===== config.mk =====
export PLATFORM = ihp-sg13g2
export DESIGN_NAME = time_manage_multi_flat
export DESIGN_NICKNAME = d
export VERILOG_FILES = /design/src/rtl/time_manage_multi_if.sv /design/src/rtl/time_manage_multi.sv /design/src/flat_wrapper.sv
export SDC_FILE = /design/constraint.sdc
export NUM_CORES = 1
export LEC_CHECK = 0
export ABC_AREA = 1
export BUFFER_PORTS_ARGS = -buffer_cell sg13g2_buf_2
export CORE_MARGIN = 17
export CORE_UTILIZATION = 50
export DETAILED_ROUTE_END_ITERATION = 12
export MAX_ROUTING_LAYER = Metal4
export PLACE_DENSITY = 0.81
export SKIP_LAST_GASP = 1
export SLEW_MARGIN = 20
export SYNTH_ARGS = -nofsm -noshare
export SYNTH_HDL_FRONTEND = slang
export SYNTH_SLANG_ARGS = --single-unit

===== constraint.sdc =====
create_clock -name sys_clk_i -period 4.2 [get_ports sys_clk_i]
set_input_delay 0.63 -clock sys_clk_i [delete_from_list [all_inputs] [get_ports sys_clk_i]]
set_output_delay 0.63 -clock sys_clk_i [all_outputs]
set_load 0.01 [all_outputs]

===== src/rtl/time_manage_multi_if.sv =====
// Trigger, configuration and status bundle for the acquisition timing sequencer.
interface time_manage_multi_if #(
  parameter int CNT_W  = 24,
  parameter int CH_NUM = 4,
  parameter int FCNT_W = 16
);
  logic              trig_gpio_i;
  logic              trig_vio_i;
  logic              trig_sel_i;
  logic              cfg_mode_i;
  logic [CNT_W-1:0]  cfg_reset_len_i;
  logic [CNT_W-1:0]  cfg_frame_len_i;
  logic [CNT_W-1:0]  cfg_acq_period_i;
  logic [FCNT_W-1:0] cfg_frame_cnt_i;
  logic              reset_win_o;
  logic              frame_pulse_o;
  logic [CH_NUM-1:0] acq_start_o;
  logic              busy_o;
  logic              done_pulse_o;
  logic [FCNT_W-1:0] frame_idx_o;

  modport master (
    output trig_gpio_i, trig_vio_i, trig_sel_i, cfg_mode_i,
           cfg_reset_len_i, cfg_frame_len_i, cfg_acq_period_i, cfg_frame_cnt_i,
    input  reset_win_o, frame_pulse_o, acq_start_o, busy_o, done_pulse_o, frame_idx_o
  );

  modport slave (
    input  trig_gpio_i, trig_vio_i, trig_sel_i, cfg_mode_i,
           cfg_reset_len_i, cfg_frame_len_i, cfg_acq_period_i, cfg_frame_cnt_i,
    output reset_win_o, frame_pulse_o, acq_start_o, busy_o, done_pulse_o, frame_idx_o
  );
endinterface


===== src/rtl/time_manage_multi.sv =====
// Trigger-started sequencer: reset window, then repeating frames with staggered
// per-channel ADC acquisition-start pulses; continuous or fixed-length burst.
//
//   state       | meaning
//   ------------+---------------------------------------------------------
//   S_IDLE      | waiting for rising edge of selected trigger
//   S_RESET_WIN | reset_win_o asserted for reset_len clocks
//   S_FRAME     | frame / acquisition counters running
//   S_DONE      | one-clock burst completion, done_pulse_o
module time_manage_multi #(
  parameter int CNT_W      = 24,
  parameter int CH_NUM     = 4,
  parameter int CH_STAGGER = 8,
  parameter int FCNT_W     = 16
) (
  input logic               sys_clk_i,
  input logic               rst_i,
  time_manage_multi_if.slave bus
);

  localparam int DLY_LEN = (CH_NUM - 1) * CH_STAGGER;
  localparam int DLY_W   = (DLY_LEN > 0) ? DLY_LEN : 1;

  typedef enum logic [1:0] {S_IDLE, S_RESET_WIN, S_FRAME, S_DONE} state_t;

  state_t state, state_n;

  logic [1:0]        gpio_ff, vio_ff, sel_ff;
  logic              trig_s, trig_s_d, start;
  logic              mode_l;
  logic [CNT_W-1:0]  frame_m1_l, acq_m1_l;
  logic [FCNT_W-1:0] cnt_m1_l;
  logic [CNT_W-1:0]  rst_rem, frame_rem, acq_rem;
  logic [FCNT_W-1:0] frame_idx;
  logic [DLY_W-1:0]  dly;
  logic [CH_NUM-1:0] tap, acq_q;
  logic              frame_tc, acq_tc, fpulse, base, abort_now;
  logic              reset_win_q, busy_q, frame_pulse_q, done_q;

  // Zero-length configuration behaves as length one; store terminal counts.
  function automatic logic [CNT_W-1:0] len_m1(input logic [CNT_W-1:0] v);
    return (v == '0) ? '0 : v - CNT_W'(1);
  endfunction

  assign start    = trig_s & ~trig_s_d;
  assign frame_tc = (frame_rem == '0);
  assign acq_tc   = (acq_rem == '0);

  always_ff @(posedge sys_clk_i or posedge rst_i) begin
    if (rst_i) begin
      gpio_ff  <= '0;
      vio_ff   <= '0;
      sel_ff   <= '0;
      trig_s   <= 1'b0;
      trig_s_d <= 1'b0;
    end else begin
      gpio_ff  <= {gpio_ff[0], bus.trig_gpio_i};
      vio_ff   <= {vio_ff[0], bus.trig_vio_i};
      sel_ff   <= {sel_ff[0], bus.trig_sel_i};
      trig_s   <= sel_ff[1] ? vio_ff[1] : gpio_ff[1];
      trig_s_d <= trig_s;
    end
  end

  always_ff @(posedge sys_clk_i or posedge rst_i) begin
    if (rst_i) state <= S_IDLE;
    else       state <= state_n;
  end

  always_comb begin
    state_n   = state;
    fpulse    = 1'b0;
    base      = 1'b0;
    abort_now = 1'b0;
    case (state)
      S_IDLE: if (start) state_n = S_RESET_WIN;
      S_RESET_WIN: begin
        if (!trig_s) begin
          abort_now = 1'b1;
          state_n   = S_IDLE;
        end else if (rst_rem == '0) begin
          state_n = S_FRAME;
        end
      end
      S_FRAME: begin
        if (!trig_s) begin
          abort_now = 1'b1;
          state_n   = S_IDLE;
        end else begin
          fpulse = frame_tc;
          // frame wrap restarts the acquisition period; a coincident terminal
          // count only fires when both periods are configured identically
          base   = acq_tc && (!frame_tc || (frame_m1_l == acq_m1_l));
          if (frame_tc && mode_l && (frame_idx == cnt_m1_l)) state_n = S_DONE;
        end
      end
      S_DONE:  state_n = S_IDLE;
      default: state_n = S_IDLE;
    endcase
  end

  for (genvar k = 0; k < CH_NUM; k++) begin : g_tap
    if (k * CH_STAGGER == 0) begin : g_direct
      assign tap[k] = base;
    end else begin : g_delayed
      assign tap[k] = dly[k*CH_STAGGER-1];
    end
  end

  always_ff @(posedge sys_clk_i or posedge rst_i) begin
    if (rst_i) begin
      mode_l        <= 1'b0;
      frame_m1_l    <= '0;
      acq_m1_l      <= '0;
      cnt_m1_l      <= '0;
      rst_rem       <= '0;
      frame_rem     <= '0;
      acq_rem       <= '0;
      frame_idx     <= '0;
      dly           <= '0;
      acq_q         <= '0;
      reset_win_q   <= 1'b0;
      busy_q        <= 1'b0;
      frame_pulse_q <= 1'b0;
      done_q        <= 1'b0;
    end else begin
      case (state)
        S_IDLE: begin
          if (start) begin
            mode_l     <= bus.cfg_mode_i;
            frame_m1_l <= len_m1(bus.cfg_frame_len_i);
            acq_m1_l   <= len_m1(bus.cfg_acq_period_i);
            cnt_m1_l   <= (bus.cfg_frame_cnt_i == '0) ? '0 : bus.cfg_frame_cnt_i - FCNT_W'(1);
            rst_rem    <= len_m1(bus.cfg_reset_len_i);
            frame_idx  <= '0;
          end
        end
        S_RESET_WIN: begin
          if (rst_rem != '0) rst_rem <= rst_rem - CNT_W'(1);
          frame_rem <= frame_m1_l;
          acq_rem   <= acq_m1_l;
        end
        S_FRAME: begin
          if (frame_tc) begin
            frame_rem <= frame_m1_l;
            acq_rem   <= acq_m1_l;
          end else begin
            frame_rem <= frame_rem - CNT_W'(1);
            acq_rem   <= acq_tc ? acq_m1_l : acq_rem - CNT_W'(1);
          end
        end
        default: ;
      endcase
      if (fpulse && (frame_idx != '1)) frame_idx <= frame_idx + FCNT_W'(1);
      dly           <= abort_now ? '0 : ((dly << 1) | DLY_W'(base));
      acq_q         <= abort_now ? '0 : tap;
      reset_win_q   <= (state == S_RESET_WIN) && trig_s;
      busy_q        <= (state != S_IDLE) && !abort_now;
      frame_pulse_q <= fpulse;
      done_q        <= (state == S_DONE);
    end
  end

  assign bus.reset_win_o   = reset_win_q;
  assign bus.busy_o        = busy_q;
  assign bus.frame_pulse_o = frame_pulse_q;
  assign bus.done_pulse_o  = done_q;
  assign bus.acq_start_o   = acq_q;
  assign bus.frame_idx_o   = frame_idx;

endmodule


===== src/flat_wrapper.sv =====
// flat-port wrapper written by rule: the top's interface ports become plain ports
module time_manage_multi_flat 
#(
  parameter int CNT_W      = 24,
  parameter int CH_NUM     = 4,
  parameter int CH_STAGGER = 8,
  parameter int FCNT_W     = 16
)
  (sys_clk_i, rst_i, bus_trig_gpio_i, bus_trig_vio_i, bus_trig_sel_i, bus_cfg_mode_i, bus_cfg_reset_len_i, bus_cfg_frame_len_i, bus_cfg_acq_period_i, bus_cfg_frame_cnt_i, bus_reset_win_o, bus_frame_pulse_o, bus_acq_start_o, bus_busy_o, bus_done_pulse_o, bus_frame_idx_o);
  time_manage_multi_if #(.CNT_W(CNT_W), .CH_NUM(CH_NUM), .FCNT_W(FCNT_W)) bus_i ();
  input logic sys_clk_i;
  input logic rst_i;
  input wire logic [$bits(bus_i.trig_gpio_i)-1:0] bus_trig_gpio_i;
  input wire logic [$bits(bus_i.trig_vio_i)-1:0] bus_trig_vio_i;
  input wire logic [$bits(bus_i.trig_sel_i)-1:0] bus_trig_sel_i;
  input wire logic [$bits(bus_i.cfg_mode_i)-1:0] bus_cfg_mode_i;
  input wire logic [$bits(bus_i.cfg_reset_len_i)-1:0] bus_cfg_reset_len_i;
  input wire logic [$bits(bus_i.cfg_frame_len_i)-1:0] bus_cfg_frame_len_i;
  input wire logic [$bits(bus_i.cfg_acq_period_i)-1:0] bus_cfg_acq_period_i;
  input wire logic [$bits(bus_i.cfg_frame_cnt_i)-1:0] bus_cfg_frame_cnt_i;
  output wire logic [$bits(bus_i.reset_win_o)-1:0] bus_reset_win_o;
  output wire logic [$bits(bus_i.frame_pulse_o)-1:0] bus_frame_pulse_o;
  output wire logic [$bits(bus_i.acq_start_o)-1:0] bus_acq_start_o;
  output wire logic [$bits(bus_i.busy_o)-1:0] bus_busy_o;
  output wire logic [$bits(bus_i.done_pulse_o)-1:0] bus_done_pulse_o;
  output wire logic [$bits(bus_i.frame_idx_o)-1:0] bus_frame_idx_o;
  assign bus_i.trig_gpio_i = bus_trig_gpio_i;
  assign bus_i.trig_vio_i = bus_trig_vio_i;
  assign bus_i.trig_sel_i = bus_trig_sel_i;
  assign bus_i.cfg_mode_i = bus_cfg_mode_i;
  assign bus_i.cfg_reset_len_i = bus_cfg_reset_len_i;
  assign bus_i.cfg_frame_len_i = bus_cfg_frame_len_i;
  assign bus_i.cfg_acq_period_i = bus_cfg_acq_period_i;
  assign bus_i.cfg_frame_cnt_i = bus_cfg_frame_cnt_i;
  assign bus_reset_win_o = bus_i.reset_win_o;
  assign bus_frame_pulse_o = bus_i.frame_pulse_o;
  assign bus_acq_start_o = bus_i.acq_start_o;
  assign bus_busy_o = bus_i.busy_o;
  assign bus_done_pulse_o = bus_i.done_pulse_o;
  assign bus_frame_idx_o = bus_i.frame_idx_o;
  time_manage_multi #(.CNT_W(CNT_W), .CH_NUM(CH_NUM), .CH_STAGGER(CH_STAGGER), .FCNT_W(FCNT_W)) u_core (.sys_clk_i(sys_clk_i), .rst_i(rst_i), .bus(bus_i));
endmodule

===== ihp-sg13g2_excerpts/config.mk =====
# Excerpt of ihp-sg13g2/config.mk
# A value set with ?= is a default, which the design's own settings replace.
export DONT_USE_CELLS += \
sg13g2_lgcp_1 \
sg13g2_sighold \
sg13g2_slgcp_1 \
sg13g2_dfrbp_2
export CORE_MARGIN ?= 17.5
export PLACE_DENSITY ?= 0.65
export MIN_ROUTING_LAYER    ?= Metal2
export MAX_ROUTING_LAYER    ?= Metal5

===== ihp-sg13g2_excerpts/tech.lef =====
# Excerpt of ihp-sg13g2/lef/sg13g2_tech.lef
LAYER Metal1
  TYPE ROUTING ;
  DIRECTION HORIZONTAL ;
  PITCH 0.42 ;
  WIDTH 0.16 ;
END Metal1
LAYER Metal2
  TYPE ROUTING ;
  DIRECTION VERTICAL ;
  PITCH 0.48 ;
  WIDTH 0.20 ;
END Metal2
LAYER Metal3
  TYPE ROUTING ;
  DIRECTION HORIZONTAL ;
  PITCH 0.42 ;
  WIDTH 0.20 ;
END Metal3
LAYER Metal4
  TYPE ROUTING ;
  DIRECTION VERTICAL ;
  PITCH 0.48 ;
  WIDTH 0.20 ;
END Metal4
LAYER Metal5
  TYPE ROUTING ;
  DIRECTION HORIZONTAL ;
  PITCH 0.42 ;
  WIDTH 0.20 ;
END Metal5
# Excerpt of ihp-sg13g2/lef/sg13g2_stdcell.lef
SITE CoreSite
  CLASS CORE ;
  SIZE 0.48 BY 3.78 ;
END CoreSite

===== ihp-sg13g2_excerpts/setRC.tcl =====
# Excerpt of ihp-sg13g2/setRC.tcl
# kohm/um and pF/um, for estimates until the routed wires are extracted.
set_layer_rc -layer Metal2 -resistance 2.53519E-03 -capacitance 1.69121E-04
set_layer_rc -layer Metal3 -resistance 1.54329E-03 -capacitance 1.82832E-04
set_layer_rc -layer Metal4 -resistance 6.31424E-04 -capacitance 1.66454E-04
set_layer_rc -layer Metal5 -resistance 6.84051E-04 -capacitance 8.57431E-05
set_wire_rc -signal -resistance 2.07259E-03 -capacitance 1.73072E-04
set_wire_rc -clock -resistance 2.48603E-03 -capacitance 1.44812E-04

===== ihp-sg13g2_excerpts/cells.lib =====
/* Parts of the Liberty data used for synthesis and timing (excerpt, values as in the source).
   Cells: for some kinds of gate, the type with the most instances after synthesis (run 1). It also
   covers part of the worst setup path after synthesis (run 1). Some of that path's arcs have their
   delay table, in full. The other tables are samples, cut to their first index points. Everything
   else is left out. */
/* ihp-sg13g2/lib/sg13g2_stdcell_typ_1p20V_25C.lib */
library (sg13g2_stdcell_typ_1p20V_25C) {
  delay_model : table_lookup;
  capacitive_load_unit (1,pf);
  leakage_power_unit : "1pW";
  time_unit : "1ns";
  voltage_unit : "1V";
  nom_temperature : 25;
  nom_voltage : 1.2;
  operating_conditions (sg13g2_stdcell_typ_1p20V_25C) {
    process : 1;
    temperature : 25;
    voltage : 1.2;
  }
  power_lut_template (POWER_7x7ds1) {
    variable_1 : input_transition_time;
    variable_2 : total_output_net_capacitance;
  }
  lu_table_template (TIMING_DELAY_7x7ds1) {
    variable_1 : input_net_transition;
    variable_2 : total_output_net_capacitance;
  }
  power_lut_template (passive_POWER_7x1ds1) {
    variable_1 : input_transition_time;
  }
  cell (sg13g2_buf_4) {
    area : 14.5152;
    pin (X) {
      direction : "output";
      function : "A";
      timing () {
        related_pin : "A";
        timing_sense : positive_unate;
        timing_type : combinational;
        cell_fall (TIMING_DELAY_7x7ds1) {
          index_1 ("0.0186, 0.0966, 0.174, 0.3294, 0.6408, 1.263, 2.5074");
          index_2 ("0.001, 0.0936, 0.156, 0.2592, 0.432, 0.72, 1.2");
          values ( \
            "0.0624446, 0.126646, 0.162059, 0.219971, 0.3164, 0.47678, 0.744084", \
            "0.0998451, 0.165055, 0.200625, 0.258456, 0.354944, 0.515315, 0.782426", \
            "0.124525, 0.191821, 0.227359, 0.285247, 0.381483, 0.541902, 0.809068", \
            "0.159644, 0.231784, 0.267445, 0.325087, 0.421314, 0.581694, 0.848629", \
            "0.206049, 0.287523, 0.324136, 0.381138, 0.476863, 0.636349, 0.903047", \
            "0.260422, 0.356317, 0.393672, 0.451581, 0.546171, 0.704788, 0.970741", \
            "0.316414, 0.433542, 0.476436, 0.536923, 0.632485, 0.792146, 1.05667" \
          );
        }
      }
    }
    pin (A) {
      direction : "input";
      capacitance : 0.00370215;
    }
  }
  cell (sg13g2_dfrbpq_1) {
    area : 48.9888;
    cell_leakage_power : 510.516;
    pin (Q) {
      direction : "output";
      function : "IQ";
    }
    pin (CLK) {
      direction : "input";
      capacitance : 0.00276968;
      internal_power () {
        rise_power (passive_POWER_7x1ds1) {
          index_1 ("0.0186, 0.0966");
          values ( \
            "0.0110468, 0.0106605" \
          );
        }
      }
    }
    pin (D) {
      direction : "input";
      capacitance : 0.00141962;
    }
    pin (RESET_B) {
      direction : "input";
      capacitance : 0.00508666;
    }
    ff (IQ,IQN) {
      clear : "RESET_B'";
      clocked_on : "CLK";
      next_state : "D";
    }
  }
  cell (sg13g2_inv_1) {
    area : 5.4432;
    cell_leakage_power : 63.0032;
    pin (Y) {
      direction : "output";
      function : "!(A)";
    }
    pin (A) {
      direction : "input";
      capacitance : 0.00286745;
    }
  }
  cell (sg13g2_nand2_1) {
    area : 7.2576;
    cell_leakage_power : 81.2456;
    pin (Y) {
      direction : "output";
      function : "!(A*B)";
      internal_power () {
        related_pin : "B";
        rise_power (POWER_7x7ds1) {
          index_1 ("0.0186, 0.0966");
          index_2 ("0.001, 0.0234, 0.039");
          values ( \
            "0.00191815, 0.00206323, 0.00203896", \
            "0.00176814, 0.00192937, 0.00193448" \
          );
        }
      }
    }
    pin (A) {
      direction : "input";
      capacitance : 0.00288593;
    }
    pin (B) {
      direction : "input";
      capacitance : 0.00297812;
    }
  }
  cell (sg13g2_nand3_1) {
    area : 9.072;
    pin (Y) {
      direction : "output";
      function : "!(A*B*C)";
      timing () {
        related_pin : "B";
        timing_sense : negative_unate;
        timing_type : combinational;
        cell_rise (TIMING_DELAY_7x7ds1) {
          index_1 ("0.0186, 0.0966, 0.174, 0.3294, 0.6408, 1.263, 2.5074");
          index_2 ("0.001, 0.0234, 0.039, 0.0648, 0.108, 0.18, 0.3");
          values ( \
            "0.0295372, 0.0930953, 0.136422, 0.208544, 0.327595, 0.527243, 0.85908", \
            "0.057047, 0.136423, 0.18092, 0.252667, 0.372284, 0.571684, 0.903882", \
            "0.0721303, 0.171405, 0.220565, 0.294749, 0.414805, 0.614123, 0.946171", \
            "0.0919035, 0.226326, 0.287454, 0.373062, 0.500542, 0.702267, 1.03455", \
            "0.116275, 0.306293, 0.388494, 0.499949, 0.652717, 0.873069, 1.21365", \
            "0.142293, 0.409546, 0.527117, 0.676919, 0.880621, 1.15463, 1.53984", \
            "0.164137, 0.535143, 0.703779, 0.922972, 1.20536, 1.57533, 2.06682" \
          );
        }
      }
    }
    pin (A) {
      direction : "input";
      capacitance : 0.00287977;
    }
    pin (B) {
      direction : "input";
      capacitance : 0.00300949;
    }
    pin (C) {
      direction : "input";
      capacitance : 0.00297917;
    }
  }
  cell (sg13g2_nor2_2) {
    area : 10.8864;
    pin (Y) {
      direction : "output";
      function : "!(A+B)";
      timing () {
        related_pin : "A";
        timing_sense : negative_unate;
        timing_type : combinational;
        cell_rise (TIMING_DELAY_7x7ds1) {
          index_1 ("0.0186, 0.0966, 0.174, 0.3294, 0.6408, 1.263, 2.5074");
          index_2 ("0.001, 0.0234, 0.039, 0.0648, 0.108, 0.18, 0.3");
          values ( \
            "0.0393946, 0.106203, 0.15156, 0.226241, 0.351065, 0.55913, 0.905332", \
            "0.0627281, 0.136898, 0.183051, 0.258155, 0.383367, 0.591488, 0.938075", \
            "0.0745904, 0.16073, 0.209575, 0.286174, 0.411712, 0.620061, 0.966714", \
            "0.0886413, 0.198483, 0.254663, 0.338018, 0.468399, 0.678387, 1.02547", \
            "0.103554, 0.253653, 0.325128, 0.424193, 0.570256, 0.792368, 1.14477", \
            "0.12346, 0.326083, 0.422011, 0.551189, 0.728166, 0.984079, 1.36435", \
            "0.151259, 0.4223, 0.551574, 0.725507, 0.961217, 1.27751, 1.72753" \
          );
        }
      }
    }
    pin (A) {
      direction : "input";
      capacitance : 0.00580332;
    }
    pin (B) {
      direction : "input";
      capacitance : 0.00560432;
    }
  }
}

# --- Cells and area after synthesis (run 1), for the excerpt's cell types ---
synth_cells_by_type:
  columns: ["cell_type", "n", "total_area_um2"]
  rows:
  - ["nand2_1", 347, 2518.4]
  - ["dfrbpq_1", 192, 9405.8]
  - ["inv_1", 151, 821.9]
  - ["nand3_1", 101, 916.3]
  - ["nor2_2", 27, 293.9]
  - ["buf_4", 8, 116.1]
  - ["other types (29)", 598, 6330.1]
  - ["total", 1424, 20402.6]

# --- Slew, load and delay along the worst setup path after synthesis (run 1) ---
# OpenSTA, ideal clock, no wires.
synth_path_start:
  kind: "input port to flip-flop"
  port_arrival_ns: 0.6300
synth_arcs:
  columns: ["cell_type", "arc", "edges", "input_slew_ns", "fanout", "load_pF", "arc_delay_ns", "t_out_ns"]
  rows:
  - ["nor2_2", "A to Y", "fall to rise", 0.0000, 3, 0.0110, 0.0629, 0.6929]
  - ["nand3_1", "A to Y", "rise to fall", 0.0610, 3, 0.0134, 0.1368, 0.8298]
  - ["nor2_2", "B to Y", "fall to rise", 0.1364, 2, 0.0109, 0.0973, 0.9270]
  - ["nand2b_2", "B to Y", "rise to fall", 0.0816, 2, 0.0105, 0.0690, 0.9961]
  - ["nor2_2", "B to Y", "fall to rise", 0.0544, 3, 0.0111, 0.0741, 1.0701]
  - ["nand3b_1", "B to Y", "rise to fall", 0.0688, 3, 0.0134, 0.1505, 1.2206]
  - ["nor2_2", "B to Y", "fall to rise", 0.1378, 3, 0.0137, 0.1090, 1.3296]
  - ["nand2_2", "A to Y", "rise to fall", 0.0925, 4, 0.0156, 0.0859, 1.4155]
  - ["nor2_2", "B to Y", "fall to rise", 0.0692, 4, 0.0132, 0.0864, 1.5019]
  - ["nand3_1", "A to Y", "rise to fall", 0.0791, 4, 0.0164, 0.1637, 1.6655]
  - ["nor3_2", "C to Y", "fall to rise", 0.1608, 2, 0.0058, 0.1053, 1.7708]
  - ["nand3_1", "A to Y", "rise to fall", 0.0941, 1, 0.0036, 0.0854, 1.8562]
  - ["buf_4", "A to X", "fall to fall", 0.0667, 4, 0.0393, 0.1123, 1.9685]
  - ["buf_16", "A to X", "fall to fall", 0.0454, 10, 0.0285, 0.0808, 2.0493]
  - ["nand3_1", "B to Y", "fall to rise", 0.0222, 1, 0.0057, 0.0443, 2.0936]
  - ["nand2_2", "A to Y", "rise to fall", 0.0442, 1, 0.0014, 0.0356, 2.1292]
synth_path_end:
  arrival_ns: 2.1292
  t_required_ns: 4.0814
  setup_slack_ns: 1.9522

==> results of run 1 <==
[final timing paths]
check | endpoint | slack [ns] | startpoint | cells past startpoint
max | u_core.frame_m1_l[13] | 1.54 | bus_cfg_frame_len_i[0] | 19
min | u_core.vio_ff[1] | 0.19 | u_core.vio_ff[0] | 0
max reg2reg | u_core.acq_rem[16] | 1.57 | u_core.acq_rem[1] | 18
min reg2reg | u_core.vio_ff[1] | 0.19 | u_core.vio_ff[0] | 0
max in group asynchronous | u_core.acq_m1_l[23] | 2.51 | rst_i | 7
min in group asynchronous | u_core.bus.frame_pulse_o | 0.63 | rst_i | 2
[logic make-up (layout without fill, tap and decap cells)]
kind of cell / count (synthesis) / count (layout) / synth area share (%)
AO/OA/AOI/OAI: 182 / 182 / 8.30
XOR/XNOR: 106 / 106 / 7.54
buffers and inverters: 210 / 420 / 7.64
flip-flops: 192 / 192 / 46.1
multiplexers: 2 / 2 / 0.178
AND/OR/NAND/NOR: 732 / 732 / 30.2
[synthesized netlist by cell type]
master and instances:
sg13g2_nand2b_1 48, sg13g2_nand3b_1 5, sg13g2_nor2_1 69, sg13g2_nand2_2 39, sg13g2_xnor2_1 81, sg13g2_or2_1 2
sg13g2_inv_1 151, sg13g2_dfrbpq_1 192, sg13g2_nand4_1 19, sg13g2_inv_2 3, sg13g2_buf_2 9, sg13g2_inv_4 1
sg13g2_nand2b_2 4, sg13g2_xor2_1 25, sg13g2_dlygate4sd2_1 1, sg13g2_a21o_1 3, sg13g2_mux2_1 2, sg13g2_nor2b_1 37
sg13g2_nor4_1 10, sg13g2_nor2_2 27, sg13g2_nor3_1 12, sg13g2_and2_1 1, sg13g2_a22oi_1 8, sg13g2_buf_4 8
sg13g2_a21oi_1 35, sg13g2_buf_1 26, sg13g2_a221oi_1 1, sg13g2_or3_1 2, sg13g2_buf_8 9, sg13g2_nand3_1 101
sg13g2_a21oi_2 2, sg13g2_o21ai_1 133, sg13g2_nand2_1 347, sg13g2_buf_16 2, sg13g2_nor3_2 9
[where the power goes]
group	internal [uW]	total [uW]	switching [uW]
Sequential	3430	3810	381
Combinational	757	1880	1120
Clock	1130	1680	545
Total	5310	7360	2050
[routing by layer]
metal	wire length, um	global-route usage (%)
Metal2	19100	21.6
Metal3	16400	14.3
Metal4	2100	0.552
Metal5	0	-
[area by class of cell]
class / instances / area (um^2) / area share, %
clock buffers: 49 / 1500 / 6.54
inverters: 155 / 855 / 3.72
multi-input cells: 1022 / 9440 / 41.1
flip-flops and latches: 192 / 9410 / 40.9
repair buffers: 216 / 1790 / 7.77
[placed cells by master (no fill, tap or decap), types with 37 or more instances in the layout]
master / instances
sg13g2_inv_1: 151
sg13g2_nor2b_1: 37
sg13g2_xnor2_1: 81
sg13g2_buf_1: 96
sg13g2_dfrbpq_1: 192
sg13g2_nand2b_1: 48
sg13g2_nor2_1: 69
sg13g2_nand2_1: 347
sg13g2_nand2_2: 39
sg13g2_buf_2: 120
sg13g2_nand3_1: 101
sg13g2_o21ai_1: 133
[registers in the layout, summed over array words and instances (netlist names), 2 cells and up]
name,count
u_core.acq_m1_l,24
u_core.acq_rem,24
u_core.bus.frame_idx_o,16
u_core.cnt_m1_l,16
u_core.dly,24
u_core.frame_m1_l,24
u_core.frame_rem,24
u_core.gpio_ff,2
u_core.rst_rem,24
u_core.sel_ff,2
u_core.state,2
u_core.vio_ff,2
[metrics by stage]
| stage | total power [uW] | utilization (%) |
|---|---|---|
| floorplan | 5200 | - |
| global placement | 5590 | 54.2 |
| detailed placement | 5680 | 54.2 |
| CTS | 7380 | 58.0 |
| global route | 7770 | 58.0 |
| finish | 7360 | 58.0 |
[worst max-delay path: cells and delay by family]
kind	cells	cell delay, ns
buffers and inverters	3	0.47
AND/OR/NAND/NOR	15	1.70
AO/OA/AOI/OAI	1	0.09
==> report_table.html, run 1 <==
<table>
<tr><th>Metric</th><th>Value</th></tr>
<tr><th colspan="2">Routing</th></tr>
<tr><td>Drt total wl</td><td>37600 um</td></tr>
<tr><td># DRC</td><td>0</td></tr>
<tr><td>Overall via count from detail_route</td><td>9687</td></tr>
<tr><td>Routed vias/inst</td><td>5.93</td></tr>
<tr><td>Number of nets still failing antenna checks after routing</td><td>0</td></tr>
<tr><td>DRC marker count from the first detailed-route iteration</td><td>484</td></tr>
<tr><td>DR WL/cell</td><td>23.0 um</td></tr>
<tr><td>Iteration count of the initial detailed-routing pass</td><td>5</td></tr>
<tr><th colspan="2">Place</th></tr>
<tr><td>GPL Wtd Cong</td><td>0.660</td></tr>
<tr><td>Instance area at placement</td><td>21500 um^2</td></tr>
<tr><td>Count of buffers from port buffering</td><td>117</td></tr>
<tr><td>Setup slack at placement</td><td>1.26 ns</td></tr>
<tr><td>Post-detailed-placement half-perimeter wirelength</td><td>29800 um</td></tr>
<tr><td>Total instance count after detailed placement</td><td>1585</td></tr>
<tr><th colspan="2">Logic synthesis</th></tr>
<tr><td>Yosys top cell by area</td><td>sg13g2_dfrbpq_1</td></tr>
<tr><td>Distinct cell type count after synthesis</td><td>35</td></tr>
<tr><td>Cell types with the largest area share after synthesis</td><td>sg13g2_dfrbpq_1 (46%), sg13g2_nand2_1 (12%), sg13g2_o21ai_1 (5.9%)</td></tr>
<tr><td>Avg Inst Size Synth</td><td>14.3 um^2</td></tr>
<tr><td>Net count of the mapped netlist</td><td>1518</td></tr>
<tr><td>Post-synthesis register bit count</td><td>192</td></tr>
<tr><td>Part of the Yosys area used for sequential elements</td><td>46.1%</td></tr>
<tr><td>Count of yosys warnings during synthesis</td><td>1</td></tr>
<tr><td>Syn Inst Count</td><td>1424</td></tr>
<tr><td>Top-area cell type share of the netlist area</td><td>46.1%</td></tr>
<tr><td>Post-synthesis instance area</td><td>20400 um^2</td></tr>
<tr><th colspan="2">Floorplan</th></tr>
<tr><td>Site row count</td><td>52</td></tr>
<tr><td>Die Y</td><td>236 um</td></tr>
<tr><td>Die width</td><td>236 um</td></tr>
<tr><td>IO Count</td><td>118</td></tr>
<tr><td>Taps Inserted</td><td>0</td></tr>
<tr><td>Die area</td><td>55700 um^2</td></tr>
<tr><td>Floorplan Core Area</td><td>39600 um^2</td></tr>
<tr><td>Effective utilization at floorplan</td><td>51.5%</td></tr>
<tr><th colspan="2">Critical path</th></tr>
<tr><td>CP peak stage delay</td><td>0.20 ns</td></tr>
<tr><td>Required time at the endpoint of the critical path</td><td>4.44 ns</td></tr>
<tr><td>Crit path max fanout</td><td>8</td></tr>
<tr><td>Worst-path cell chain</td><td>buf_2, nor2_2, nand2b_2, nor2_1, nand2_1, nor2_2, nand2_1, nor2_2, nand2_1, nor2_1, nand2_2, nor2_2, nand2_2, nor3_2, nand3_1, nand2_1, buf_1, buf_1, o21ai_1</td></tr>
<tr><td>Worst setup path category</td><td>in2reg</td></tr>
<tr><td>CP max stage cell</td><td>sg13g2_buf_1</td></tr>
<tr><td>Worst Setup End Kind</td><td>flip-flop</td></tr>
<tr><td>Worst setup SP type</td><td>primary input</td></tr>
<tr><td>Data arrival, critical path</td><td>2.90 ns</td></tr>
<tr><th colspan="2">Timing</th></tr>
<tr><td>Worst-margin pin slew</td><td>0.458 ns</td></tr>
<tr><td>Clock Skew</td><td>0.00681 ns</td></tr>
<tr><td>Final worst-path setup slack</td><td>1.54 ns</td></tr>
<tr><td>Final hold vios</td><td>0</td></tr>
<tr><td>Relative slew slack</td><td>81.7%</td></tr>
<tr><td>RSZ-0062 raised after global routing</td><td>no</td></tr>
<tr><td>Fraction of the cycle the final worst path needs</td><td>63.4%</td></tr>
<tr><td>Slew Limit Fails</td><td>0</td></tr>
<tr><td>Worst hold slack after final layout</td><td>0.192 ns</td></tr>
<tr><td>Final setup vio count</td><td>0</td></tr>
<tr><td>TNS Setup</td><td>0 ns</td></tr>
<tr><td>Pins over their fanout limit</td><td>1</td></tr>
<tr><td>Fmax</td><td>375 MHz</td></tr>
<tr><td>Final worst path period need</td><td>2.66 ns</td></tr>
<tr><th colspan="2">Min path</th></tr>
<tr><td>Path type of the worst min-delay path</td><td>reg2reg</td></tr>
<tr><th colspan="2">Clock tree</th></tr>
<tr><td>Num Clock Sinks</td><td>192</td></tr>
<tr><td>Post-CTS sizing</td><td>0</td></tr>
<tr><td>CTS H-tree lvls</td><td>5</td></tr>
<tr><td>Clock transition at path regs</td><td>0.03 ns</td></tr>
<tr><td>Hold bufs inserted after CTS</td><td>0</td></tr>
<tr><td>Inserted Clock Buffers</td><td>49</td></tr>
<tr><td>Number of buffers between clock root and the deepest sink</td><td>3</td></tr>
<tr><td>Buffer type at the clock tree root</td><td>sg13g2_buf_8</td></tr>
<tr><td>Worst-skew pair later-pin latency</td><td>0.37 ns</td></tr>
<tr><td>Post-CTS setup buffers</td><td>0</td></tr>
<tr><td>Clock tree from TritonCTS</td><td>built</td></tr>
<tr><th colspan="2">Global routing</th></tr>
<tr><td>Largest net degree at the start of global routing</td><td>17</td></tr>
<tr><td>All-layer global routing usage</td><td>12.3%</td></tr>
<tr><td>Initial antenna violation count</td><td>0</td></tr>
<tr><td>Via count of the first global-routing pass</td><td>9838</td></tr>
<tr><td>Global route overflow</td><td>0</td></tr>
<tr><td>First-pass GRT wire length</td><td>60000 um</td></tr>
<tr><th colspan="2">Layout</th></tr>
<tr><td>Fillers</td><td>2104</td></tr>
<tr><td>Final net count</td><td>1730</td></tr>
<tr><td>P&amp;R area growth vs syn</td><td>12.7%</td></tr>
<tr><td>Total non-filler cell area in the finished layout</td><td>23000 um^2</td></tr>
<tr><td>Non-filler instance count after layout</td><td>1634</td></tr>
<tr><td>Ratio of cells with drive above 1 in the final layout</td><td>15.5%</td></tr>
<tr><td>Antenna diode instance count</td><td>0</td></tr>
<tr><th colspan="2">Flow run</th></tr>
<tr><td>Count of maximum capacitance violations</td><td>0</td></tr>
<tr><th colspan="2">Pwr</th></tr>
<tr><td>Lkg Pwr</td><td>1.18 uW</td></tr>
<tr><td>Worst-case vdd ir drop</td><td>6330 uV</td></tr>
<tr><td>Power per cell area</td><td>320 nW/um^2</td></tr>
<tr><th colspan="2">Status</th></tr>
<tr><td>Outcome</td><td>complete, but fails checks</td></tr>
<tr><td>Violations in the final reports</td><td>max-fanout violations</td></tr>
</table>
(Power assumes the default switching activity.)
==> run 2: changes to the inputs <==
--- a/config.mk
+++ b/config.mk
@@ -11,7 +11,7 @@
 export CORE_UTILIZATION = 50
 export DETAILED_ROUTE_END_ITERATION = 12
 export MAX_ROUTING_LAYER = Metal4
-export PLACE_DENSITY = 0.81
+export PLACE_DENSITY = 0.79
 export SKIP_LAST_GASP = 1
 export SLEW_MARGIN = 20
 export SYNTH_ARGS = -nofsm -noshare
==> constraint.sdc (replaced) <==
create_clock -name sys_clk_i -period 2.53 [get_ports sys_clk_i]
set_input_delay 0.3795 -clock sys_clk_i [delete_from_list [all_inputs] [get_ports sys_clk_i]]
set_output_delay 0.3795 -clock sys_clk_i [all_outputs]
set_load 0.01 [all_outputs]
==> run 2 against run 1 <==
Net effect: the run still ends with max-fanout violations unresolved; critical endpoint is now u_core.bus.frame_idx_o[11]; critical path depth did not move; register-to-register slack got worse by 1.3 ns; highest routed layer unchanged; non-clock buffer count grew 18; combinational power increased by 69%; power increased by 67%; wire length is 2.2% higher; clock power up 66%; die area unchanged.
==> report_table.html, run 2 (synthesis results as in run 1) <==
<table>
<tr><th>Metric</th><th>Value</th></tr>
<tr><th colspan="2">Min path</th></tr>
<tr><td>Terminating pin of the worst hold path</td><td>u_core.sel_ff[0]</td></tr>
<tr><td>Worst Min Path Start</td><td>bus_trig_sel_i</td></tr>
<tr><td>Path type of the worst min-delay path</td><td>in2reg</td></tr>
<tr><td>Cells on Worst Hold Path</td><td>1 (+1)</td></tr>
<tr><th colspan="2">Routing</th></tr>
<tr><td>DR WL/cell</td><td>23.3 um (+1.1%)</td></tr>
<tr><td>Iteration count of the initial detailed-routing pass</td><td>5 (unchanged)</td></tr>
<tr><td>Drt total wl</td><td>38400 um (+2.2%)</td></tr>
<tr><td>Routed vias/inst</td><td>5.87 (-1.0%)</td></tr>
<tr><td># DRC</td><td>0 (unchanged)</td></tr>
<tr><td>DRC marker count from the first detailed-route iteration</td><td>554 (+14%)</td></tr>
<tr><td>Overall via count from detail_route</td><td>9692 (+0.052%)</td></tr>
<tr><td>Number of nets still failing antenna checks after routing</td><td>0 (unchanged)</td></tr>
<tr><th colspan="2">Layout</th></tr>
<tr><td>Non-filler instance count after layout</td><td>1652 (+1.1%)</td></tr>
<tr><td>Most common library cell in the layout ignoring fill and taps</td><td>sg13g2_nand2_1</td></tr>
<tr><td>Ratio of cells with drive above 1 in the final layout</td><td>15.6% (about the same)</td></tr>
<tr><td>Final core utilization</td><td>58.4% (+0.39 points)</td></tr>
<tr><td>Final net count</td><td>1748 (+1.0%)</td></tr>
<tr><td>Commonest cells after routing, fill and taps aside</td><td>sg13g2_nand2_1 (347), sg13g2_dfrbpq_1 (192), sg13g2_inv_1 (150)</td></tr>
<tr><td>Fillers</td><td>2156 (+2.5%)</td></tr>
<tr><td>P&amp;R area growth vs syn</td><td>13.4%</td></tr>
<tr><td>Antenna diode instance count</td><td>0 (unchanged)</td></tr>
<tr><th colspan="2">Status</th></tr>
<tr><td>Outcome</td><td>complete, but fails checks</td></tr>
<tr><td>Violations in the final reports</td><td>max-fanout violations</td></tr>
<tr><th colspan="2">Clock tree</th></tr>
<tr><td>Inserted Clock Buffers</td><td>49 (unchanged)</td></tr>
<tr><td>Num Clock Sinks</td><td>192 (unchanged)</td></tr>
<tr><td>Clock transition at path regs</td><td>0.03 ns (about the same)</td></tr>
<tr><td>Post-CTS setup buffers</td><td>0 (unchanged)</td></tr>
<tr><td>Post-CTS sizing</td><td>0 (unchanged)</td></tr>
<tr><td>Hold bufs inserted after CTS</td><td>0 (unchanged)</td></tr>
<tr><td>Buffer type at the clock tree root</td><td>sg13g2_buf_8</td></tr>
<tr><td>CTS H-tree lvls</td><td>5 (unchanged)</td></tr>
<tr><td>Clock tree from TritonCTS</td><td>built</td></tr>
<tr><td>Worst-skew pair later-pin latency</td><td>0.38 ns (about the same)</td></tr>
<tr><td>Number of buffers between clock root and the deepest sink</td><td>3 (unchanged)</td></tr>
<tr><th colspan="2">Critical path</th></tr>
<tr><td>Family with the most delay on the worst path</td><td>simple AND/OR/NAND/NOR gates</td></tr>
<tr><td>Crit path buffers/inverters</td><td>2 (-1)</td></tr>
<tr><td>CP peak stage delay</td><td>0.24 ns (+0.04 ns)</td></tr>
<tr><td>Startpoint of the most critical register-to-register path</td><td>u_core.bus.frame_idx_o[2]</td></tr>
<tr><td>Worst flop-to-flop path endpoint</td><td>u_core.bus.frame_idx_o[11]</td></tr>
<tr><td>Setup slack of the most critical reg-to-reg path</td><td>0.26 ns (-1.31 ns)</td></tr>
<tr><td>Required time at the endpoint of the critical path</td><td>2.76 ns (-1.68 ns)</td></tr>
<tr><td>CP max stage cell</td><td>sg13g2_dfrbpq_1</td></tr>
<tr><td>Worst setup SP type</td><td>flip-flop</td></tr>
<tr><td>Data arrival, critical path</td><td>2.50 ns (-0.40 ns)</td></tr>
<tr><td>Worst setup path category</td><td>reg2reg</td></tr>
<tr><td>Worst-path cell chain</td><td>inv_1, nor2_2, nand2_1, nor2_2, nand2_2, nor2_1, nand2_2, nor2_2, nand2_2, nor2_2, nand2_1, nor2_2, nand2_2, nor2_2, nand2_2, nand2_2, nand2_2, buf_1, o21ai_1</td></tr>
<tr><td>Crit path max fanout</td><td>7 (-1)</td></tr>
<tr><td>Most frequent CP cell</td><td>sg13g2_nand2_2</td></tr>
<tr><td>Worst Reg2Reg Path Length in Cells</td><td>19 (+1)</td></tr>
<tr><td>Worst Setup End Kind</td><td>flip-flop</td></tr>
<tr><th colspan="2">Global routing</th></tr>
<tr><td>Via count of the first global-routing pass</td><td>9801 (-0.38%)</td></tr>
<tr><td>Global route overflow</td><td>0 (unchanged)</td></tr>
<tr><td>Largest net degree at the start of global routing</td><td>17 (unchanged)</td></tr>
<tr><td>All-layer global routing usage</td><td>12.6% (+0.32 points)</td></tr>
<tr><td>Initial antenna violation count</td><td>0 (unchanged)</td></tr>
<tr><td>First-pass GRT wire length</td><td>61100 um (+1.9%)</td></tr>
<tr><th colspan="2">Timing</th></tr>
<tr><td>Final hold vios</td><td>0 (unchanged)</td></tr>
<tr><td>Worst-margin pin slew</td><td>0.409 ns (-0.0496 ns)</td></tr>
<tr><td>Slew Limit Fails</td><td>0 (unchanged)</td></tr>
<tr><td>Clock Skew</td><td>0.0107 ns (+0.00393 ns)</td></tr>
<tr><td>Fraction of the cycle the final worst path needs</td><td>89.5%</td></tr>
<tr><td>Fmax</td><td>441 MHz</td></tr>
<tr><td>Final worst path period need</td><td>2.27 ns</td></tr>
<tr><td>Worst hold slack after final layout</td><td>0.0949 ns (-0.0971 ns)</td></tr>
<tr><td>Relative slew slack</td><td>83.7% (+2.0 points)</td></tr>
<tr><td>TNS Setup</td><td>0 ns (unchanged)</td></tr>
<tr><td>Final setup vio count</td><td>0 (unchanged)</td></tr>
<tr><td>Pins over their fanout limit</td><td>1 (unchanged)</td></tr>
<tr><td>Final worst-path setup slack</td><td>0.264 ns (-1.27 ns)</td></tr>
<tr><td>RSZ-0062 raised after global routing</td><td>no</td></tr>
<tr><th colspan="2">Place</th></tr>
<tr><td>Count of buffers from port buffering</td><td>117 (unchanged)</td></tr>
<tr><td>GPL Wtd Cong</td><td>0.657 (-0.58%)</td></tr>
<tr><td>Total instance count after detailed placement</td><td>1601 (+1.0%)</td></tr>
<tr><td>Setup slack at placement</td><td>0.138 ns (-1.12 ns)</td></tr>
<tr><td>Post-detailed-placement half-perimeter wirelength</td><td>30400 um (+2.0%)</td></tr>
<tr><th colspan="2">Floorplan</th></tr>
<tr><td>Effective utilization at floorplan</td><td>51.5% (unchanged)</td></tr>
<tr><td>Die width</td><td>236 um (unchanged)</td></tr>
<tr><td>IO Count</td><td>118 (unchanged)</td></tr>
<tr><td>Die area</td><td>55700 um^2 (unchanged)</td></tr>
<tr><td>Floorplan Core Area</td><td>39600 um^2 (unchanged)</td></tr>
<tr><td>Die Y</td><td>236 um (unchanged)</td></tr>
<tr><td>Site row count</td><td>52 (unchanged)</td></tr>
<tr><td>Taps Inserted</td><td>0 (unchanged)</td></tr>
<tr><th colspan="2">Flow run</th></tr>
<tr><td>Count of maximum capacitance violations</td><td>0 (unchanged)</td></tr>
<tr><th colspan="2">Pwr</th></tr>
<tr><td>Lkg Pwr</td><td>1.16 uW (-1.3%)</td></tr>
<tr><td>Worst-case vdd ir drop</td><td>8840 uV (+40%)</td></tr>
<tr><td>Power per cell area</td><td>531 nW/um^2 (+66%)</td></tr>
</table>
[run 2: area by class of cell]
class	instances	area [um^2]	share of cell area (%)
Inverter	155	856	3.70
Multi-Input combinational cell	1022	9440	40.8
Timing Repair Buffer	234	1940	8.38
Clock buffer	49	1500	6.50
Sequential cell	192	9410	40.6
[run 2: power by group]
group / internal [uW] / switching, uW
Sequential: 5690 / 635
Clock: 1880 / 918
Combinational: 1280 / 1890
[run 2: per-stage QoR]
| step | instance area [um^2] | power [uW] |
|---|---|---|
| final | 23100 | 12300 |
| after global routing | 23100 | 13000 |
| after CTS | 23100 | 12300 |
| after detailed placement | 21600 | 9470 |
| after global placement | 21600 | 9330 |
| after floorplan | 20400 | 8600 |
[run 2: per-layer routing]
layer / share of wire [%] / wire [um] / vias to the layer above / global-route usage, %
Metal1: - / - / 5143 / -
Metal4: 4.4 / 1700 / 0 / 0.521
Metal5: 0 / 0 / - / -
Metal2: 52 / 20100 / 4297 / 22.4
Metal3: 43 / 16600 / 252 / 14.5
[run 2: how the worst max path moves through the flow]
stage,start,end,slack [ns],cells past startpoint
3_5_place_dp,bus_cfg_frame_cnt_i[0],u_core.cnt_m1_l[7],0.14,19
3_3_place_gp,bus_cfg_frame_cnt_i[0],u_core.cnt_m1_l[4],0.28,19
2_1_floorplan,rst_i,u_core.acq_m1_l[0],0.29,1
4_1_cts,u_core.rst_rem[0],u_core.rst_rem[4],0.25,14
6_report,u_core.bus.frame_idx_o[2],u_core.bus.frame_idx_o[11],0.26,19
5_1_grt,u_core.rst_rem[0],u_core.rst_rem[8],0.02,15
==> run 3: changes to the inputs <==
--- a/config.mk
+++ b/config.mk
@@ -7,11 +7,13 @@
 export LEC_CHECK = 0
 export ABC_AREA = 1
 export BUFFER_PORTS_ARGS = -buffer_cell sg13g2_buf_2
+export CAP_MARGIN = 40
 export CORE_MARGIN = 17
 export CORE_UTILIZATION = 50
 export DETAILED_ROUTE_END_ITERATION = 12
 export MAX_ROUTING_LAYER = Metal4
-export PLACE_DENSITY = 0.79
+export PLACE_DENSITY = 0.68
+export RECOVER_POWER = 50
 export SKIP_LAST_GASP = 1
 export SLEW_MARGIN = 20
 export SYNTH_ARGS = -nofsm -noshare
==> run 3 against run 2 <==
Net effect: the flow still finishes with violations (max-fanout violations); sequential cell count did not move; cell count decreased by 0.61%; via count shrank 2.1%; maximum frequency grew 2.2%; global-route usage decreased by 0.32 points.
==> report_table.html, run 3 (synthesis results as in run 1) <==
<table>
<tr><th>Metric</th><th>Value</th></tr>
<tr><th colspan="2">Clock tree</th></tr>
<tr><td>Clock transition at path regs</td><td>0.03 ns (about the same)</td></tr>
<tr><td>Post-CTS sizing</td><td>0 (unchanged)</td></tr>
<tr><td>Inserted Clock Buffers</td><td>49 (unchanged)</td></tr>
<tr><td>Num Clock Sinks</td><td>192 (unchanged)</td></tr>
<tr><td>Worst-skew pair later-pin latency</td><td>0.37 ns (about the same)</td></tr>
<tr><td>CTS H-tree lvls</td><td>5 (unchanged)</td></tr>
<tr><td>Number of buffers between clock root and the deepest sink</td><td>3 (unchanged)</td></tr>
<tr><td>Buffer type at the clock tree root</td><td>sg13g2_buf_8</td></tr>
<tr><td>Clock tree from TritonCTS</td><td>built</td></tr>
<tr><td>Hold bufs inserted after CTS</td><td>0 (unchanged)</td></tr>
<tr><th colspan="2">Pwr</th></tr>
<tr><td>Clock network fraction of design power</td><td>22.9% (+0.2 points)</td></tr>
<tr><td>Design internal power</td><td>8820 uW (-0.35%)</td></tr>
<tr><td>Lkg Pwr</td><td>1.16 uW (-0.56%)</td></tr>
<tr><td>Fraction of power consumed by combinational cells</td><td>25.4% (-0.4 points)</td></tr>
<tr><td>Worst-case vdd ir drop</td><td>23100 uV (+160%)</td></tr>
<tr><td>Reg power frac</td><td>51.8% (+0.4 points)</td></tr>
<tr><td>Switching part of the total power</td><td>27.8% (-0.21 points)</td></tr>
<tr><td>Overall power consumption</td><td>12200 uW (-0.64%)</td></tr>
<tr><td>Net switching power figure</td><td>3400 uW (-1.4%)</td></tr>
<tr><td>Power per cell area</td><td>530 nW/um^2 (-0.18%)</td></tr>
<tr><th colspan="2">Routing</th></tr>
<tr><td>DR WL/cell</td><td>22.9 um (-1.7%)</td></tr>
<tr><td>Iteration count of the initial detailed-routing pass</td><td>4 (-1)</td></tr>
<tr><td># DRC</td><td>0 (unchanged)</td></tr>
<tr><td>Routed vias/inst</td><td>5.78 (-1.5%)</td></tr>
<tr><td>Overall via count from detail_route</td><td>9489 (-2.1%)</td></tr>
<tr><td>DRC marker count from the first detailed-route iteration</td><td>462 (-17%)</td></tr>
<tr><td>Number of nets still failing antenna checks after routing</td><td>0 (unchanged)</td></tr>
<tr><td>Drt total wl</td><td>37500 um (-2.3%)</td></tr>
<tr><th colspan="2">Critical path</th></tr>
<tr><td>Worst setup path category</td><td>reg2reg</td></tr>
<tr><td>Data arrival, critical path</td><td>2.47 ns (-0.03 ns)</td></tr>
<tr><td>CP max stage cell</td><td>sg13g2_nand4_1</td></tr>
<tr><td>Worst setup SP type</td><td>flip-flop</td></tr>
<tr><td>Crit path max fanout</td><td>7 (unchanged)</td></tr>
<tr><td>Most frequent CP cell</td><td>sg13g2_nand2_1</td></tr>
<tr><td>Crit path buffers/inverters</td><td>2 (unchanged)</td></tr>
<tr><td>Required time at the endpoint of the critical path</td><td>2.79 ns (+0.03 ns)</td></tr>
<tr><td>CP peak stage delay</td><td>0.21 ns (-0.03 ns)</td></tr>
<tr><td>Family with the most delay on the worst path</td><td>simple AND/OR/NAND/NOR gates</td></tr>
<tr><td>Worst-path cell chain</td><td>nor2_2, nand4_1, nor3_2, nand3_1, nor3_2, nand3_1, nor3_2, nand3_1, nand2_1, nand2_1, inv_4, buf_1, nand2_1, nand2_1</td></tr>
<tr><td>Worst Setup End Kind</td><td>flip-flop</td></tr>
<tr><th colspan="2">Floorplan</th></tr>
<tr><td>Die Y</td><td>236 um (unchanged)</td></tr>
<tr><td>IO Count</td><td>118 (unchanged)</td></tr>
<tr><td>Taps Inserted</td><td>0 (unchanged)</td></tr>
<tr><td>Site row count</td><td>52 (unchanged)</td></tr>
<tr><td>Floorplan Core Area</td><td>39600 um^2 (unchanged)</td></tr>
<tr><td>Die area</td><td>55700 um^2 (unchanged)</td></tr>
<tr><td>Effective utilization at floorplan</td><td>51.5% (unchanged)</td></tr>
<tr><td>Die width</td><td>236 um (unchanged)</td></tr>
<tr><th colspan="2">Timing</th></tr>
<tr><td>Fmax</td><td>451 MHz (+2.2%)</td></tr>
<tr><td>RSZ-0062 raised after global routing</td><td>no</td></tr>
<tr><td>TNS Setup</td><td>0 ns (unchanged)</td></tr>
<tr><td>Relative slew slack</td><td>84.9% (+1.2 points)</td></tr>
<tr><td>Final hold vios</td><td>0 (unchanged)</td></tr>
<tr><td>Fraction of the cycle the final worst path needs</td><td>87.7% (-1.9 points)</td></tr>
<tr><td>Pins over their fanout limit</td><td>1 (unchanged)</td></tr>
<tr><td>Slew Limit Fails</td><td>0 (unchanged)</td></tr>
<tr><td>Final setup vio count</td><td>0 (unchanged)</td></tr>
<tr><td>Clock Skew</td><td>0.00981 ns (-0.000929 ns)</td></tr>
<tr><td>Worst-margin pin slew</td><td>0.378 ns (-0.0311 ns)</td></tr>
<tr><td>Final worst path period need</td><td>2.22 ns (-0.0477 ns)</td></tr>
<tr><th colspan="2">Global routing</th></tr>
<tr><td>First-pass GRT wire length</td><td>59700 um (-2.3%)</td></tr>
<tr><td>Global route overflow</td><td>0 (unchanged)</td></tr>
<tr><td>Largest net degree at the start of global routing</td><td>17 (unchanged)</td></tr>
<tr><td>All-layer global routing usage</td><td>12.3% (-0.32 points)</td></tr>
<tr><td>Initial antenna violation count</td><td>0 (unchanged)</td></tr>
<tr><td>Via count of the first global-routing pass</td><td>9830 (+0.30%)</td></tr>
<tr><th colspan="2">Layout</th></tr>
<tr><td>Commonest cells after routing, fill and taps aside</td><td>sg13g2_nand2_1 (347), sg13g2_dfrbpq_1 (192), sg13g2_inv_1 (151)</td></tr>
<tr><td>Final net count</td><td>1738 (-0.57%)</td></tr>
<tr><td>Total non-filler cell area in the finished layout</td><td>23000 um^2 (-0.45%)</td></tr>
<tr><td>P&amp;R area growth vs syn</td><td>12.9%</td></tr>
<tr><td>Non-filler instance count after layout</td><td>1642 (-0.61%)</td></tr>
<tr><td>Most common library cell in the layout ignoring fill and taps</td><td>sg13g2_nand2_1</td></tr>
<tr><td>Antenna diode instance count</td><td>0 (unchanged)</td></tr>
<tr><td>Ratio of cells with drive above 1 in the final layout</td><td>15.2% (-0.33 points)</td></tr>
<tr><td>Area occupied by registers</td><td>9410 um^2 (unchanged)</td></tr>
<tr><td>Combined area of the multi-input logic cells</td><td>9440 um^2 (unchanged)</td></tr>
<tr><td>Fillers</td><td>2207 (+2.4%)</td></tr>
<tr><th colspan="2">Min path</th></tr>
<tr><td>Path type of the worst min-delay path</td><td>in2reg</td></tr>
<tr><th colspan="2">Place</th></tr>
<tr><td>GPL Wtd Cong</td><td>0.651 (-0.85%)</td></tr>
<tr><td>Post-detailed-placement half-perimeter wirelength</td><td>29700 um (-2.4%)</td></tr>
<tr><td>Count of buffers from port buffering</td><td>117 (unchanged)</td></tr>
<tr><td>Total instance count after detailed placement</td><td>1592 (-0.56%)</td></tr>
<tr><td>Instance area at placement</td><td>21500 um^2 (-0.39%)</td></tr>
<tr><th colspan="2">Status</th></tr>
<tr><td>Outcome</td><td>complete, but fails checks</td></tr>
<tr><td>Violations in the final reports</td><td>max-fanout violations</td></tr>
<tr><th colspan="2">Flow run</th></tr>
<tr><td>Count of maximum capacitance violations</td><td>0 (unchanged)</td></tr>
</table>
-- run 3: metrics by stage --
stage | worst slack (ns) | hold WS, ns | util [%]
floorplan | 0.288 | 0.184 | -
global placement | 0.187 | 0.184 | 54.4
detailed placement | 0.119 | 0.184 | 54.4
CTS | 0.247 | 0.0674 | 58.2
global route | 0.0312 | 0.0309 | 58.1
finish | 0.312 | 0.0921 | 58.1
-- run 3: metal layers --
metal	wire, um	GRT usage, %
Metal5	0	-
Metal4	858	0.0389
Metal3	17200	14.9
Metal2	19500	21.3
-- run 3: path summary, 6_finish.rpt --
path	cells past startpoint	slack (ns)	end	from
setup / recovery	14	0.31	u_core.rst_rem[2]	u_core.rst_rem[0]
hold / removal	1	0.09	u_core.sel_ff[0]	bus_trig_sel_i
setup reg to reg	14	0.31	u_core.rst_rem[2]	u_core.rst_rem[0]
hold reg to reg	0	0.19	u_core.gpio_ff[1]	u_core.gpio_ff[0]
max in group asynchronous	6	1.27	u_core.gpio_ff[0]	rst_i
min in group asynchronous	2	0.44	u_core.acq_m1_l[11]	rst_i
-- run 3: what timing repair did --
| item | CTS | global route |
|---|---|---|
| hold endpoints to repair | 0 | 0 |
| endpoints found under the setup margin | 0 | 12 |
| setup buffers | 0 | 1 |
-- run 3: area by class of cell --
class,instances,share of cell area (%)
multi-input combinational,1022,41.0
sequential,192,40.8
timing repair buffer,224,7.97
clock buffer,49,6.53
inverter,155,3.71
-- run 3: power groups by stage --
stage / Sequential [uW] / Combinational, uW / Clock, uW
after global routing: 6410 / 3510 / 2960
after detailed placement: 6350 / 3070 / 0
final: 6320 / 3100 / 2790
after CTS: 6320 / 3090 / 2830
after floorplan: 6120 / 2480 / 0
after global placement: 6340 / 3000 / 0
